### src/rtl/zbt_pkg.sv
// rtl/zbt_pkg.sv - shared constants and types for the ZBT0 arbiter
//
// Purpose: slot phases, ZBT bus widths, pipeline latency and the capture
// FSM state encoding used by zbt0_arbiter and zbt_wdata_delay.
// Ports: none (package).
package zbt_pkg;

   localparam int ZBT_AW  = 19;
   localparam int ZBT_DW  = 36;
   localparam int ZBT_LAT = 2;

   // Phase 0 issues the renderer read; its data comes back ZBT_LAT phases later.
   localparam logic [1:0] SLOT_READ   = 2'd0;
   localparam logic [1:0] SLOT_RETURN = 2'd2;

   typedef enum logic [1:0] {
      ST_IDLE    = 2'd0,
      ST_CAPTURE = 2'd1,
      ST_FULL    = 2'd2
   } zbt_state_t;

endpackage

### src/rtl/zbt_wdata_delay.sv
// rtl/zbt_wdata_delay.sv - fixed-length write-data delay line for ZBT late write
//
// Purpose: delays a data word by STAGES clocks so it meets the ZBT late-write
// data phase. All stages clear on reset so no stale write data survives.
// Ports:
//   clk      in   clock
//   reset_n  in   async active-low clear
//   d        in   W   data in
//   q        out  W   data delayed by STAGES clocks
module zbt_wdata_delay
   import zbt_pkg::*;
#(
   parameter int STAGES = ZBT_LAT,
   parameter int W      = ZBT_DW
) (
   input  logic         clk,
   input  logic         reset_n,
   input  logic [W-1:0] d,
   output logic [W-1:0] q
);

   logic [W-1:0] pipe [STAGES];

   always_ff @(posedge clk or negedge reset_n) begin
      if (!reset_n) begin
         for (int i = 0; i < STAGES; i++) pipe[i] <= '0;
      end else begin
         pipe[0] <= d;
         for (int i = 1; i < STAGES; i++) pipe[i] <= pipe[i-1];
      end
   end

   assign q = pipe[STAGES-1];

endmodule

### src/rtl/zbt0_arbiter.sv
// rtl/zbt0_arbiter.sv - time-slot arbiter and capture controller for ZBT0
//
// Purpose: shares the ZBT0 port between the renderer (one read per 4-pixel
// group, phase 0) and the scanner (writes in phases 1..3), owns the write
// pointer and publishes the stored point count.
// Ports:
//   clk, reset_n        clock, async active-low reset
//   hcount[10:0]        pixel counter, [1:0] is the slot phase
//   rd_addr / rd_data   renderer read address / captured read data
//   wr_valid/wr_ready/wr_data  scanner point stream
//   start / stop        capture control pulses
//   max_zbt_addr        published point count of the last completed capture
//   capturing/overflow  status
//   zbt_addr/zbt_we/zbt_write_data/zbt_read_data  ZBT0 port
module zbt0_arbiter
   import zbt_pkg::*;
#(
   parameter logic [ZBT_AW-1:0] DEPTH  = 19'h7FFFF,
   parameter int                RD_LAT = ZBT_LAT
) (
   input  logic              clk,
   input  logic              reset_n,
   input  logic [10:0]       hcount,
   input  logic [ZBT_AW-1:0] rd_addr,
   output logic [ZBT_DW-1:0] rd_data,
   input  logic              wr_valid,
   input  logic [ZBT_DW-1:0] wr_data,
   output logic              wr_ready,
   input  logic              start,
   input  logic              stop,
   output logic [ZBT_AW-1:0] max_zbt_addr,
   output logic              capturing,
   output logic              overflow,
   output logic [ZBT_AW-1:0] zbt_addr,
   output logic              zbt_we,
   output logic [ZBT_DW-1:0] zbt_write_data,
   input  logic [ZBT_DW-1:0] zbt_read_data
);

   zbt_state_t        state;
   logic [ZBT_AW:0]   wp;        // one bit wider so wp==DEPTH is representable
   logic [ZBT_AW:0]   wp_inc;
   logic [ZBT_AW:0]   depth_ext;
   logic [1:0]        phase;
   logic              accept;
   logic [ZBT_DW-1:0] wdata_q;
   logic              unused_hcount;

   assign phase         = hcount[1:0];
   assign unused_hcount = ^hcount[10:2];
   assign depth_ext     = {1'b0, DEPTH};
   assign wp_inc        = wp + 1'b1;

   assign wr_ready = (state == ST_CAPTURE) && (phase != SLOT_READ) && (wp < depth_ext);
   assign accept   = wr_valid && wr_ready;

   // Slot mux: read slot loads the renderer address, write slots load the
   // pointer only when a point is accepted; otherwise the address holds.
   always_ff @(posedge clk or negedge reset_n) begin
      if (!reset_n) begin
         zbt_addr <= '0;
         zbt_we   <= 1'b0;
         wdata_q  <= '0;
         rd_data  <= '0;
      end else begin
         zbt_we <= 1'b0;
         if (phase == SLOT_READ) begin
            zbt_addr <= rd_addr;
         end else if (accept) begin
            zbt_addr <= wp[ZBT_AW-1:0];
            zbt_we   <= 1'b1;
            wdata_q  <= wr_data;
         end
         if (phase == SLOT_RETURN) rd_data <= zbt_read_data;
      end
   end

   // wdata_q is aligned with zbt_addr; the delay line adds the late-write lag.
   zbt_wdata_delay #(
      .STAGES (RD_LAT),
      .W      (ZBT_DW)
   ) u_wdata_delay (
      .clk     (clk),
      .reset_n (reset_n),
      .d       (wdata_q),
      .q       (zbt_write_data)
   );

   // Capture FSM. start outranks everything, including stop in the same
   // cycle. max_zbt_addr only changes when a capture ends, so the renderer
   // never wraps on a partially written frame.
   always_ff @(posedge clk or negedge reset_n) begin
      if (!reset_n) begin
         state        <= ST_IDLE;
         wp           <= '0;
         max_zbt_addr <= '0;
         capturing    <= 1'b0;
         overflow     <= 1'b0;
      end else if (start) begin
         state     <= ST_CAPTURE;
         capturing <= 1'b1;
         wp        <= '0;
         overflow  <= 1'b0;
      end else begin
         case (state)
            ST_CAPTURE: begin
               if (accept) wp <= wp_inc;
               if (stop) begin
                  state        <= ST_IDLE;
                  capturing    <= 1'b0;
                  max_zbt_addr <= accept ? wp_inc[ZBT_AW-1:0] : wp[ZBT_AW-1:0];
               end else if (accept && (wp_inc == depth_ext)) begin
                  state        <= ST_FULL;
                  capturing    <= 1'b0;
                  max_zbt_addr <= DEPTH;
               end
            end
            ST_FULL: begin
               if (wr_valid) overflow <= 1'b1;
            end
            default: begin
            end
         endcase
      end
   end

endmodule

### config.mk
export PLATFORM = asap7
export DESIGN_NAME = zbt0_arbiter
export DESIGN_NICKNAME = d
export VERILOG_FILES = /design/src/rtl/zbt_pkg.sv /design/src/rtl/zbt_wdata_delay.sv /design/src/rtl/zbt0_arbiter.sv
export SDC_FILE = /design/constraint.sdc
export NUM_CORES = 1
export LEC_CHECK = 0
export BUFFER_PORTS_ARGS = -buffer_cell BUFx2_ASAP7_75t_R
export CAP_MARGIN = 5
export CORE_MARGIN = 2.5
export CORE_UTILIZATION = 59
export CORNER = BC
export CTS_BUF_LIST = BUFx16f_ASAP7_75t_R
export DETAILED_ROUTE_END_ITERATION = 6
export PLACE_DENSITY = 0.92
export SLEW_MARGIN = 10
export SYNTH_ARGS = -nofsm -noshare
export SYNTH_HDL_FRONTEND = slang
export SYNTH_SLANG_ARGS = --single-unit
### constraint.sdc
# times in ps, capacitances in fF
create_clock -name clk -period 570 [get_ports clk]
set_input_delay 28.5 -clock clk [delete_from_list [all_inputs] [get_ports clk]]
set_output_delay 28.5 -clock clk [all_outputs]
set_load 5 [all_outputs]
## After elaboration in Yosys (flattened, before gate mapping)

Cells that the tools add are included.

| cells by class | value |
|---|---|
| equal/unequal tests | 4 |
| bitwise gates (word level) | 2 |
| divide/modulo/power cells | 0 |
| multiplexer cells | 21 |
| $lt $le $gt $ge | 1 |
| add/subtract/negate cells | 1 |
| multiply operators | 0 |
| reduce and logical (&&, ||, !) cells | 18 |
| shifts and indexed selects | 0 |

Operators by type and width:

| cell | count |
|---|---|
| 2-to-1 mux 19 bit | 5 |
| 2-to-1 mux 20 bit | 3 |
| adder 20 x 1 -> 20 bit (second input constant) | 1 |
| == test 20 x 19 -> 1 bit (second input constant) | 1 |
| < comparator 20 x 19 -> 1 bit (second input constant) | 1 |
| nonzero test 2 bit | 7 |
| 2-to-1 mux 1 bit | 9 |
| 2-to-1 mux 2 bit | 4 |
| AND reduction 2 bit | 4 |
| == test 2 bit (second input constant) | 2 |
| logical AND 1 bit | 4 |
| AND reduction 3 bit | 1 |
| nonzero test 3 bit | 1 |
| == test 2 x 1 -> 1 bit (second input constant) | 1 |
| logical NOT 2 bit | 1 |
| inverter 1 bit | 2 |

| word-level totals | value |
|---|---|
| bits in latches | 0 |
| word-level logic and storage cells | 58 |
| register bits | 207 |
| memory bits (read-only) | 0 |
| memories | 0 |
| input bits | 107 |
| memory bits (writable) | 0 |
| output and inout bits | 114 |

## Longest topological paths before layout

Gate-level depths: netlist (run 1).

| logic depth | value |
|---|---|
| word-level depth | 9 |
| depth in mapped cells | 9 |
| depth with buffers taken out | 7 |

## Modules after synthesis

From an unflattened synthesis (run 1), not the netlist that was laid out.

| unflattened totals | value |
|---|---|
| cell total of the unflattened synthesis | 804 |
| area total of the unflattened synthesis | 127.458 um^2 |

By module, submodules not included:

| module | cells an instance | area an instance (um^2) | instances | sequential area each (um^2) |
|---|---|---|---|---|
| zbt0_arbiter | 623 | 92.248 | 1 | 50.797 |
| zbt_wdata_delay | 181 | 35.211 | 1 | 27.294 |

## Least setup slack after synthesis (run 1)

OpenSTA, ideal clock, no wires.

| timing | value |
|---|---|
| kind | register -> register |
| from | reg wp[1] |
| to | reg max_zbt_addr[15] |
| path buffers | 3 |
| arrival time | 255.3 ps |
| required time | 554.9 ps |
| stages on the path, launching flop included | 10 |
| clock period less this slack | 270.4 ps |
| slack | 299.6 ps |
| library setup time | 15.1 ps |
| cell sequence | DFFASRHQNx1 OR4x1 BUFx2 OA31x2 OR5x1 OR5x1 OR4x1 BUFx6f BUFx12f OAI21x1 |

| on the way | value |
|---|---|
| word-level cells in the longest chain between the ends | 6 |
| elaborated cells between the ends (all ways) | 10 |
| classes of those cells | add/sub: 1; order compare: 1; eq/ne: 1; mux: 2; reduce/logical: 5 |

RTL lines:

| element | RTL line | text |
|---|---|---|
| from (decl) | zbt0_arbiter.sv:41 | `logic [ZBT_AW:0] wp;` |
| from (signal assigned) | zbt0_arbiter.sv:107 | `if (accept) wp <= wp_inc;` |
| parallel branches: the longest is 6 deep, another holds adder 20 x 1 -> 20 bit | n/a |  |
| to (signal assigned) | zbt0_arbiter.sv:111 | `max_zbt_addr <= accept ? wp_inc[ZBT_AW-1:0] : wp[ZBT_AW-1:0];` |
| to (decl) | zbt0_arbiter.sv:31 | `output logic [ZBT_AW-1:0] max_zbt_addr,` |

Several ways; the timed one is not identified.
A chain may end at the register's enable or synchronous reset.

## Final worst setup path (run 1)

| timing | value |
|---|---|
| from | reg wp[5] |
| to | reg max_zbt_addr[1] |

The elaborated chain is that of the path after synthesis.

==> results.sh, run 1 <==
export IMPL_die_h_um=19.67
export IMPL_dp_cells=1280
export IMPL_io_buffers=211
export IMPL_ir_drop_mv=3.680
export IMPL_grt_start_max_net_pins=124
export IMPL_cp_start_kind="register"
export IMPL_postCtsSetupBuffers=0
export IMPL_drtAntennaViolNets=0
export IMPL_grt_pass1_wl_um=4656
export IMPL_hold_viol=2
export IMPL_hold_start="zbt_read_data[28]"
export IMPL_tritoncts="done"
export IMPL_start_util_pct=60.84
export IMPL_crit_path_top_delay_cell="OR4x1"
export IMPL_cts_clk_slew_worst_paths_ps=20
export IMPL_leakagePower_nw=67.58
export IMPL_wl_per_cell_um=2.224
export IMPL_drive_gt1_share_pct=33.64
export IMPL_overflow=0
export IMPL_gp_congestion=0.5632
export IMPL_ys_seq_area_share_pct=61.52
export IMPL_yosysMostFrequentCell="DFFASRHQNx1"
export IMPL_reg2reg_from="wp[5]"
export IMPL_critPathArrivalTime_ps=392
export IMPL_hold_ws_ps=-0.7581
export IMPL_ys_seq_elements=206
export IMPL_fin_skew_ps=6.205
export IMPL_syn_inst=823
export IMPL_clock_sinks=206
export IMPL_grtUsageTotal_pct=9.405
export IMPL_cp_slowest_stage_delay_ps=89
export IMPL_syn2layout_area_growth_pct=27.51
export IMPL_worst_pin_slew_ps=371.1
export IMPL_path_class="reg2reg"
export IMPL_cp_end_kind="register"
export IMPL_synth_top_cell_area_share_pct=61.52
export IMPL_synth_common_cells="DFFASRHQNx1 (206), INVx1 (195), AO21x1 (81), NOR2x1 (67), BUFx2 (65)"
export IMPL_crit_buf_inv=0
export IMPL_min_period_ps=358.7
export IMPL_yosysTopAreaCell="DFFASRHQNx1"
export IMPL_drt_initial_drc_count=343
export IMPL_final_cells=1402
export IMPL_crit_family="simple AND/OR/NAND/NOR gates"
export IMPL_power_density_mw_per_mm2=8050
export IMPL_worstPathRequired_ps=604
export IMPL_synth_area_leaders="DFFASRHQNx1 (62%), INVx1 (6.7%), AO21x1 (5.6%), NOR2x1 (4.6%), AND2x2 (4.1%)"
export IMPL_async_reset_ff_share_pct=100.0
export IMPL_status="complete, but fails checks"
export IMPL_cts_inserted_buffers=12
export IMPL_m4WireLength_um=423
export IMPL_crit_chain="OR4x1, NOR3x1, AO31x2, OR5x1, OR4x1, NAND2x1"
export IMPL_cpMostUsedCell="OR4x1"
export IMPL_syn_cell_area_sq_um=126.9
export IMPL_cp_startpoint="wp[5]"
export IMPL_rsz0062_at_grt="false"
export IMPL_ys_warn_count=1
export IMPL_root_buffer="BUFx16f"
export IMPL_core_area_sq_um=208.6
export IMPL_m3WireLength_um=1589
export IMPL_setup_viol=0
export IMPL_antenna_cells=0
export IMPL_fin_tns_setup_ps=0
export IMPL_dr_pass1_iters=4
export IMPL_wl_m2_um=890
export IMPL_holdCritPathClass="in2reg"
export IMPL_htreeDepth=1
export IMPL_ios=221
export IMPL_vias=8973
export IMPL_rows=53
export IMPL_drc=0
export IMPL_routed_wl_um=3118
export IMPL_synth_distinct_cells=29
export IMPL_path_max_fanout=20
export IMPL_insertion_delay_ps=54
export IMPL_avgViaCountPerCell=6.400
export IMPL_dieArea_sq_um=386.8
export IMPL_failed_checks="hold timing, slew limit"
export IMPL_post_route_period_util_pct=62.94
export IMPL_nFillCells=906
export IMPL_max_freq_mhz=2787
export IMPL_synth_main_ff_cell="DFFASRHQNx1"
export IMPL_num_nets_final=1397
export IMPL_clock_path_buffers=3
export IMPL_grt_pass1_vias=8312
export IMPL_drv_cap=0
export IMPL_dp_hpwl_um=2127
export IMPL_syn_area_per_cell_sq_um=0.1542
export IMPL_cts_resized_gates=0
export IMPL_drv_slew=83
export IMPL_slew_headroom_pct=-15.95
export IMPL_die_w_um=19.67
[final timing paths]
check / end / slack (ps) / depth (start not counted)
max: max_zbt_addr[1] / 211 / 6
min: rd_data[28] / -0.8 / 3
max in group asynchronous: rd_data[20] / 398 / 3
max reg2reg: max_zbt_addr[1] / 211 / 6
min in group asynchronous: max_zbt_addr[16] / 5 / 2
min reg2reg: u_wdata_delay.q[2] / 25 / 1
[cell families after synthesis]
logic type | share of synthesized area (%)
xor+xnor | 0.7696
simple gates | 14.39
flops | 61.52
other cells | 0.03446
compound gates | 12.44
buf+inv | 10.84
[where the power goes]
part           switching (mW)  internal, mW
registers              0.0348         0.528
logic                   0.205         0.129
clock network           0.190         0.215
[flip-flops by register name, summed over array words and instances, names as in the netlist, 2 cells and up]
signal,flops
wdata_q,36
zbt_addr,19
u_wdata_delay.q,36
rd_data,36
wp,20
max_zbt_addr,19
u_wdata_delay.pipe,36
state,2
[cell usage in the layout (no fill, tap or decap), types with 2 or more instances in the layout]
master,n
NAND2x1,9
OA31x2,2
TIEHIx1,206
OR4x1,10
NOR3x1,9
AO32x1,3
AO221x1,16
BUFx3,2
XNOR2x2,5
OR5x1,6
INVx2,2
DFFASRHQNx1,206
BUFx16f,13
AOI21x1,7
NOR2x1,66
OAI21x1,18
AOI211x1,2
AND2x2,59
OR3x1,12
AND5x1,2
AO21x1,81
INVx1,197
BUFx2,312
INVx3,2
OA21x2,19
AND3x1,9
OR2x2,14
[metal layers]
metal,share of wire (%),vias up,track usage (%)
M6,0,0,0
M1,-,3203,-
M5,6.8,4,3.758
M7,0,-,0
M2,29,4827,18.55
M3,51,785,20.22
M4,14,154,3.322
[timing repair]
item                                   CTS  global route
setup endpoints to repair                0             0
hold buffers                            98             4
endpoints found under the hold margin   83            14
[tightest hold or removal path, stage by stage]
cell	delay (ps)
BUFx2	11
BUFx2	12
AO21x1	15
[layout make-up]
class | count | area (sq um) | share of cell area (%)
clock buffers | 13 | 4.170 | 2.576
clock inverters | 7 | 0.6998 | 0.4324
inverters | 195 | 8.529 | 5.270
multi-input cells | 353 | 35.09 | 21.68
flip-flops and latches | 206 | 78.09 | 48.25
well taps | 106 | 3.091 | 1.910
tie cells | 206 | 9.010 | 5.567
repair buffers | 316 | 23.17 | 14.31
[per-stage QoR]
stage	cell area [sq um]	total power, mW	util, %	worst slack, ps
3_5_place_dp	149.5	0.8864	71.68	202.6
2_1_floorplan	135.9	0.8028	-	299.6
3_3_place_gp	149.5	0.8803	71.68	203.9
6_report	161.9	1.303	77.58	211.3
5_1_grt	161.9	1.336	77.58	197.7
4_1_cts	161.6	1.300	77.44	213.4
Note: power is estimated with default switching activity, not from simulation.
==> run 2, diff against run 1 <==
--- a/config.mk
+++ b/config.mk
@@ -8,11 +8,11 @@
 export BUFFER_PORTS_ARGS = -buffer_cell BUFx2_ASAP7_75t_R
 export CAP_MARGIN = 5
 export CORE_MARGIN = 2.5
-export CORE_UTILIZATION = 59
+export CORE_UTILIZATION = 55
 export CORNER = BC
 export CTS_BUF_LIST = BUFx16f_ASAP7_75t_R
 export DETAILED_ROUTE_END_ITERATION = 6
-export PLACE_DENSITY = 0.92
+export PLACE_DENSITY = 0.88
 export SLEW_MARGIN = 10
 export SYNTH_ARGS = -nofsm -noshare
 export SYNTH_HDL_FRONTEND = slang
==> constraint.sdc (replaced) <==
# times in ps, capacitances in fF
create_clock -name clk -period 360 [get_ports clk]
set_input_delay 18 -clock clk [delete_from_list [all_inputs] [get_ports clk]]
set_output_delay 18 -clock clk [all_outputs]
set_load 5 [all_outputs]
==> run 2 against run 1 <==
  * The flow still finishes with violations (hold timing, slew limit)
  * Total power grew 59%
  * First-iteration DRC count decreased by 17%
  * Core utilization decreased by 3.2 points
  * Critical path depth did not move
  * Wire length increased by 3.1%
  * Sequential share of layout area fell by 1.5 points
  * Clock skew shrank 1.6 ps
  * Worst setup slack worse by 160 ps
  * Via count increased by 2.9%
  * Design area rose by 3.2%
  * Die area increased by 5.4%
  * Fmax grew 16%
==> results.sh, run 2 (synthesis results as in run 1) <==
export IMPL_grt_pass1_vias=8639
export IMPL_max_freq_mhz=3221
export IMPL_min_period_ps=310.5
export IMPL_leakagePower_nw=71.09
export IMPL_p_sw_share_pct=33.05
export IMPL_highest_layer="M5"
export IMPL_htreeDepth=1
export IMPL_drc=0
export IMPL_critPathArrivalTime_ps=346
export IMPL_num_nets_final=1466
export IMPL_post_route_period_util_pct=86.24
export IMPL_worst_pin_slew_ps=324.6
export IMPL_overflow=0
export IMPL_grtUsageTotal_pct=9.166
export IMPL_m3WireLength_um=1634
export IMPL_hold_ws_ps=-8.101
export IMPL_wl_per_cell_um=2.181
export IMPL_start_util_pct=56.53
export IMPL_drive_gt1_share_pct=37.02
export IMPL_drv_cap=0
export IMPL_insertion_delay_ps=53
export IMPL_tritoncts="done"
export IMPL_holdCritPathClass="in2async"
export IMPL_wl_m2_um=935
export IMPL_dp_hpwl_um=2162
export IMPL_ir_drop_mv=7.308
export IMPL_routed_wl_um=3215
export IMPL_path_max_fanout=21
export IMPL_antenna_cells=0
export IMPL_grt_start_max_net_pins=109
export IMPL_path_class="reg2reg"
export IMPL_crit_buf_inv=1
export IMPL_io_buffers=211
export IMPL_m4WireLength_um=430
export IMPL_fin_tns_setup_ps=0
export IMPL_hold_viol=5
export IMPL_power_frac_seq_pct=43.0
export IMPL_dieArea_sq_um=407.7
export IMPL_root_buffer="BUFx16f"
export IMPL_placed_area_sq_um=150.7
export IMPL_cp_slowest_stage_delay_ps=57
export IMPL_die_h_um=20.19
export IMPL_drtAntennaViolNets=0
export IMPL_cts_inserted_buffers=12
export IMPL_die_w_um=20.19
export IMPL_switchingPower_mw=0.6861
export IMPL_crit_path_top_delay_cell="DFFASRHQNx1"
export IMPL_fin_area_sq_um=167.0
export IMPL_core_area_sq_um=224.5
export IMPL_failed_checks="hold timing, slew limit"
export IMPL_dr_pass1_iters=4
export IMPL_fin_util_pct=74.36
export IMPL_avgViaCountPerCell=6.265
export IMPL_clkPwrFrac_pct=30.7
export IMPL_rsz0062_at_grt="false"
export IMPL_cts_clk_slew_worst_paths_ps=14
export IMPL_worstPathRequired_ps=396
export IMPL_rows=55
export IMPL_p_int_mw=1.390
export IMPL_final_common_cell="BUFx2"
export IMPL_crit_family="simple AND/OR/NAND/NOR gates"
export IMPL_crit_chain="OR4x1, NOR3x1, AO31x2, BUFx3, AND2x2, AO221x1"
export IMPL_syn2layout_area_growth_pct=31.53
export IMPL_setup_viol=0
export IMPL_drv_slew=19
export IMPL_comb_power_share_pct=26.4
export IMPL_slew_headroom_pct=-1.432
export IMPL_clock_path_buffers=3
export IMPL_postCtsSetupBuffers=0
export IMPL_gp_congestion=0.5635
export IMPL_ios=221
export IMPL_cp_end_kind="register"
export IMPL_power_density_mw_per_mm2=12440
export IMPL_clock_sinks=206
export IMPL_layout_common_cells="BUFx2 (371), DFFASRHQNx1 (206), TIEHIx1 (206)"
export IMPL_vias=9234
export IMPL_status="complete, but fails checks"
export IMPL_fin_skew_ps=4.612
export IMPL_grt_pass1_wl_um=4847
export IMPL_cp_start_kind="register"
export IMPL_drt_initial_drc_count=286
==> run 2: changes by cell type in the layout (fill, tap and decap cells not counted) <==
cell / before / now
INVx1: 197 / 196
INVx3: 2 / 1
CKINVDCx6p67: 1 / 0
BUFx2: 312 / 371
BUFx3: 2 / 10
BUFx6f: 1 / 3
INVx5: 0 / 1
INVx2: 2 / 3
==> run 2: what timing repair did <==
action                                 4_1_cts  5_1_grt
endpoints found under the hold margin      103       16
resized for setup                            0        0
hold buffers                               151       10
==> run 2: stage by stage <==
step	setup WS, ps	instances	total power, mW	hold slack (ps)
floorplan	89.57	1028	1.271	1.097
global placement	58.08	1294	1.396	30.90
detailed placement	54.87	1294	1.405	31.06
CTS	50.27	1464	2.065	0.07194
global route	39.16	1474	2.126	-0.4383
finish	49.54	1474	2.076	-8.101
==> run 2: power by group through the flow <==
| stage | Clock (mW) | Combinational, mW | Sequential (mW) |
|---|---|---|---|
| after floorplan | 0 | 0.374 | 0.897 |
| after global placement | 0 | 0.494 | 0.901 |
| after detailed placement | 0 | 0.501 | 0.904 |
| after CTS | 0.635 | 0.540 | 0.890 |
| after global routing | 0.658 | 0.571 | 0.896 |
| final | 0.637 | 0.547 | 0.892 |
==> run 2: path summary, 6_finish.rpt <==
kind                                              from            endpoint  slack, ps  cells past startpoint
worst max-delay path                             wp[5]         zbt_addr[4]         50                      6
worst min-delay path                           reset_n  u_wdata_delay.q[9]         -8                      2
worst max register to register                   wp[5]         zbt_addr[4]         50                      6
worst min register to register  u_wdata_delay.pipe[42]  u_wdata_delay.q[6]         26                      1
max in group asynchronous                      reset_n  u_wdata_delay.q[2]        198                      3
min in group clk                           wr_data[10]         wdata_q[10]       0.09                      4
==> run 2: layout make-up <==
type                            instances  area [sq um]
Fill cell                             877         57.58
Timing Repair Buffer                  385         28.46
Clock inverter                          6        0.3937
Inverter                              195         8.529
Multi-Input combinational cell        353         35.09
Tap cell                              110         3.208
Sequential cell                       206         78.09
Clock buffer                           13         4.170
Tie cell                              206         9.010
==> run 2: per-layer routing <==
layer / vias up / track usage (%)
M1: 3340 / -
M2: 4967 / 18.23
M3: 787 / 19.81
M4: 140 / 3.246
M5: 0 / 3.357
M6: 0 / 0
M7: - / 0
==> run 3, diff against run 2 <==
--- a/config.mk
+++ b/config.mk
@@ -12,6 +12,7 @@
 export CORNER = BC
 export CTS_BUF_LIST = BUFx16f_ASAP7_75t_R
 export DETAILED_ROUTE_END_ITERATION = 6
+export MAX_ROUTING_LAYER = M5
 export PLACE_DENSITY = 0.88
 export SLEW_MARGIN = 10
 export SYNTH_ARGS = -nofsm -noshare
==> run 3 against run 2 <==
  * The flow now finishes without violations
  * Core utilization is 0.18 points higher
  * Critical path depth is 1 higher
  * Highest routed layer unchanged
  * Sequential cell count stayed put
  * Via count is 0.34% higher
  * Critical endpoint is now max_zbt_addr[4]
  * Largest cell class unchanged
  * Die area stayed put
==> results.sh, run 3 (synthesis results as in run 1) <==
export IMPL_status="complete, no violations"
export IMPL_postCtsSetupBuffers=0
export IMPL_start_util_pct=56.53
export IMPL_nFillCells=913
export IMPL_setup_viol=0
export IMPL_drc=0
export IMPL_slew_headroom_pct=23.45
export IMPL_tritoncts="done"
export IMPL_power_mw=2.078
export IMPL_grt_start_max_net_pins=98
export IMPL_final_cells=1477
export IMPL_holdCritPathClass="in2reg"
export IMPL_hold_ws_ps=0.7316
export IMPL_drt_initial_drc_count=286
export IMPL_power_density_mw_per_mm2=12410
export IMPL_dp_hpwl_um=2156
export IMPL_avgViaCountPerCell=6.273
export IMPL_vias=9265
export IMPL_grtUsageTotal_pct=11.88
export IMPL_dp_cells=1293
export IMPL_die_h_um=20.19
export IMPL_rows=55
export IMPL_antenna_cells=0
export IMPL_wl_m2_um=934
export IMPL_layout_common_cells="BUFx2 (375), DFFASRHQNx1 (206), TIEHIx1 (206)"
export IMPL_worstPathRequired_ps=397
export IMPL_htreeDepth=1
export IMPL_reg2reg_slack_ps=45
export IMPL_r2r_end="max_zbt_addr[4]"
export IMPL_io_buffers=211
export IMPL_root_buffer="BUFx16f"
export IMPL_ir_drop_mv=7.313
export IMPL_ios=221
export IMPL_min_period_ps=315.5
export IMPL_worst_pin_slew_ps=245.0
export IMPL_syn2layout_area_growth_pct=31.85
export IMPL_min_to="wdata_q[10]"
export IMPL_overflow=0
export IMPL_gp_congestion=0.6343
export IMPL_reg2reg_from="wp[3]"
export IMPL_die_w_um=20.19
export IMPL_max_freq_mhz=3170
export IMPL_grt_pass1_vias=8646
export IMPL_path_class="reg2reg"
export IMPL_routed_wl_um=3152
export IMPL_drtAntennaViolNets=0
export IMPL_cp_end_kind="register"
export IMPL_hold_viol=0
export IMPL_clock_sinks=206
export IMPL_m4WireLength_um=414
export IMPL_worstHoldPathCells=4
export IMPL_cts_inserted_buffers=12
export IMPL_cts_clk_slew_worst_paths_ps=17
export IMPL_hold_start="wr_data[10]"
export IMPL_path_max_fanout=45
export IMPL_core_area_sq_um=224.5
export IMPL_drv_cap=0
export IMPL_dr_pass1_iters=4
export IMPL_drv_slew=0
export IMPL_wl_per_cell_um=2.134
export IMPL_final_common_cell="BUFx2"
export IMPL_m3WireLength_um=1609
export IMPL_leakagePower_nw=71.21
export IMPL_cp_start_kind="register"
export IMPL_cts_resized_gates=0
export IMPL_rsz0062_at_grt="false"
export IMPL_r2r_cells=7
export IMPL_num_nets_final=1469
export IMPL_fin_skew_ps=5.027
export IMPL_fin_tns_setup_ps=0
export IMPL_clock_path_buffers=3
export IMPL_insertion_delay_ps=52
export IMPL_grt_pass1_wl_um=4845
export IMPL_critPathArrivalTime_ps=352
export IMPL_dieArea_sq_um=407.7
export IMPL_drive_gt1_share_pct=37.16
export IMPL_post_route_period_util_pct=87.64
## run 3: how the worst max path moves through the flow
stage          slack [ps]  startpoint  cells past startpoint                to
2_1_floorplan          90       wp[1]                      9  max_zbt_addr[15]
3_3_place_gp           59       wp[5]                      7   max_zbt_addr[4]
3_5_place_dp           55       wp[3]                      7   max_zbt_addr[4]
4_1_cts                52       wp[5]                      7   max_zbt_addr[5]
5_1_grt                37       wp[3]                      7   max_zbt_addr[4]
6_report               45       wp[3]                      7   max_zbt_addr[4]
## run 3: critical path, cell delays in order, from the launching register on
cell	delay, ps
DFFASRHQNx1	59
OR4x1	56
NOR3x1	27
AO31x2	34
BUFx3	51
NOR2x1	28
OA21x2	23
OAI21x1	9
## run 3: stage by stage
step / worst slack [ps] / area (sq um) / utilization [%]
2_1_floorplan: 89.57 / 135.9 / -
3_3_place_gp: 59.43 / 150.5 / 67.03
3_5_place_dp: 54.63 / 150.5 / 67.03
4_1_cts: 52.29 / 167.3 / 74.51
5_1_grt: 36.55 / 167.4 / 74.54
6_report: 44.51 / 167.4 / 74.54
## run 3: layout make-up
type	instances	area, sq um	share of cell area (%)
tie cells	206	9.010	5.384
multi-input cells	353	35.09	20.97
inverters	195	8.529	5.096
repair buffers	388	28.61	17.09
clock inverters	6	0.6561	0.3920
clock buffers	13	4.170	2.492
well taps	110	3.208	1.917
flip-flops and latches	206	78.09	46.66
## run 3: per-layer routing
layer  track usage [%]  up-vias  share of wire [%]
M7                   -        -                  0
M4               2.724      148                 13
M5               3.085        0                6.1
M2               18.64     4973                 30
M1                   -     3347                  -
M3               19.82      797                 51
M6                   -        0                  0
## run 3: where the power goes
part	internal (mW)	switching [mW]	total [mW]	leakage (nW)
Sequential	0.835	0.0553	0.891	23.3
Clock	0.340	0.301	0.641	4.59
Combinational	0.217	0.329	0.546	43.4
## run 3: what timing repair did
item | 4_1_cts | 5_1_grt
hold buffers | 164 | 1
endpoints found under the setup margin | 0 | 0
hold endpoints to repair | 103 | 3
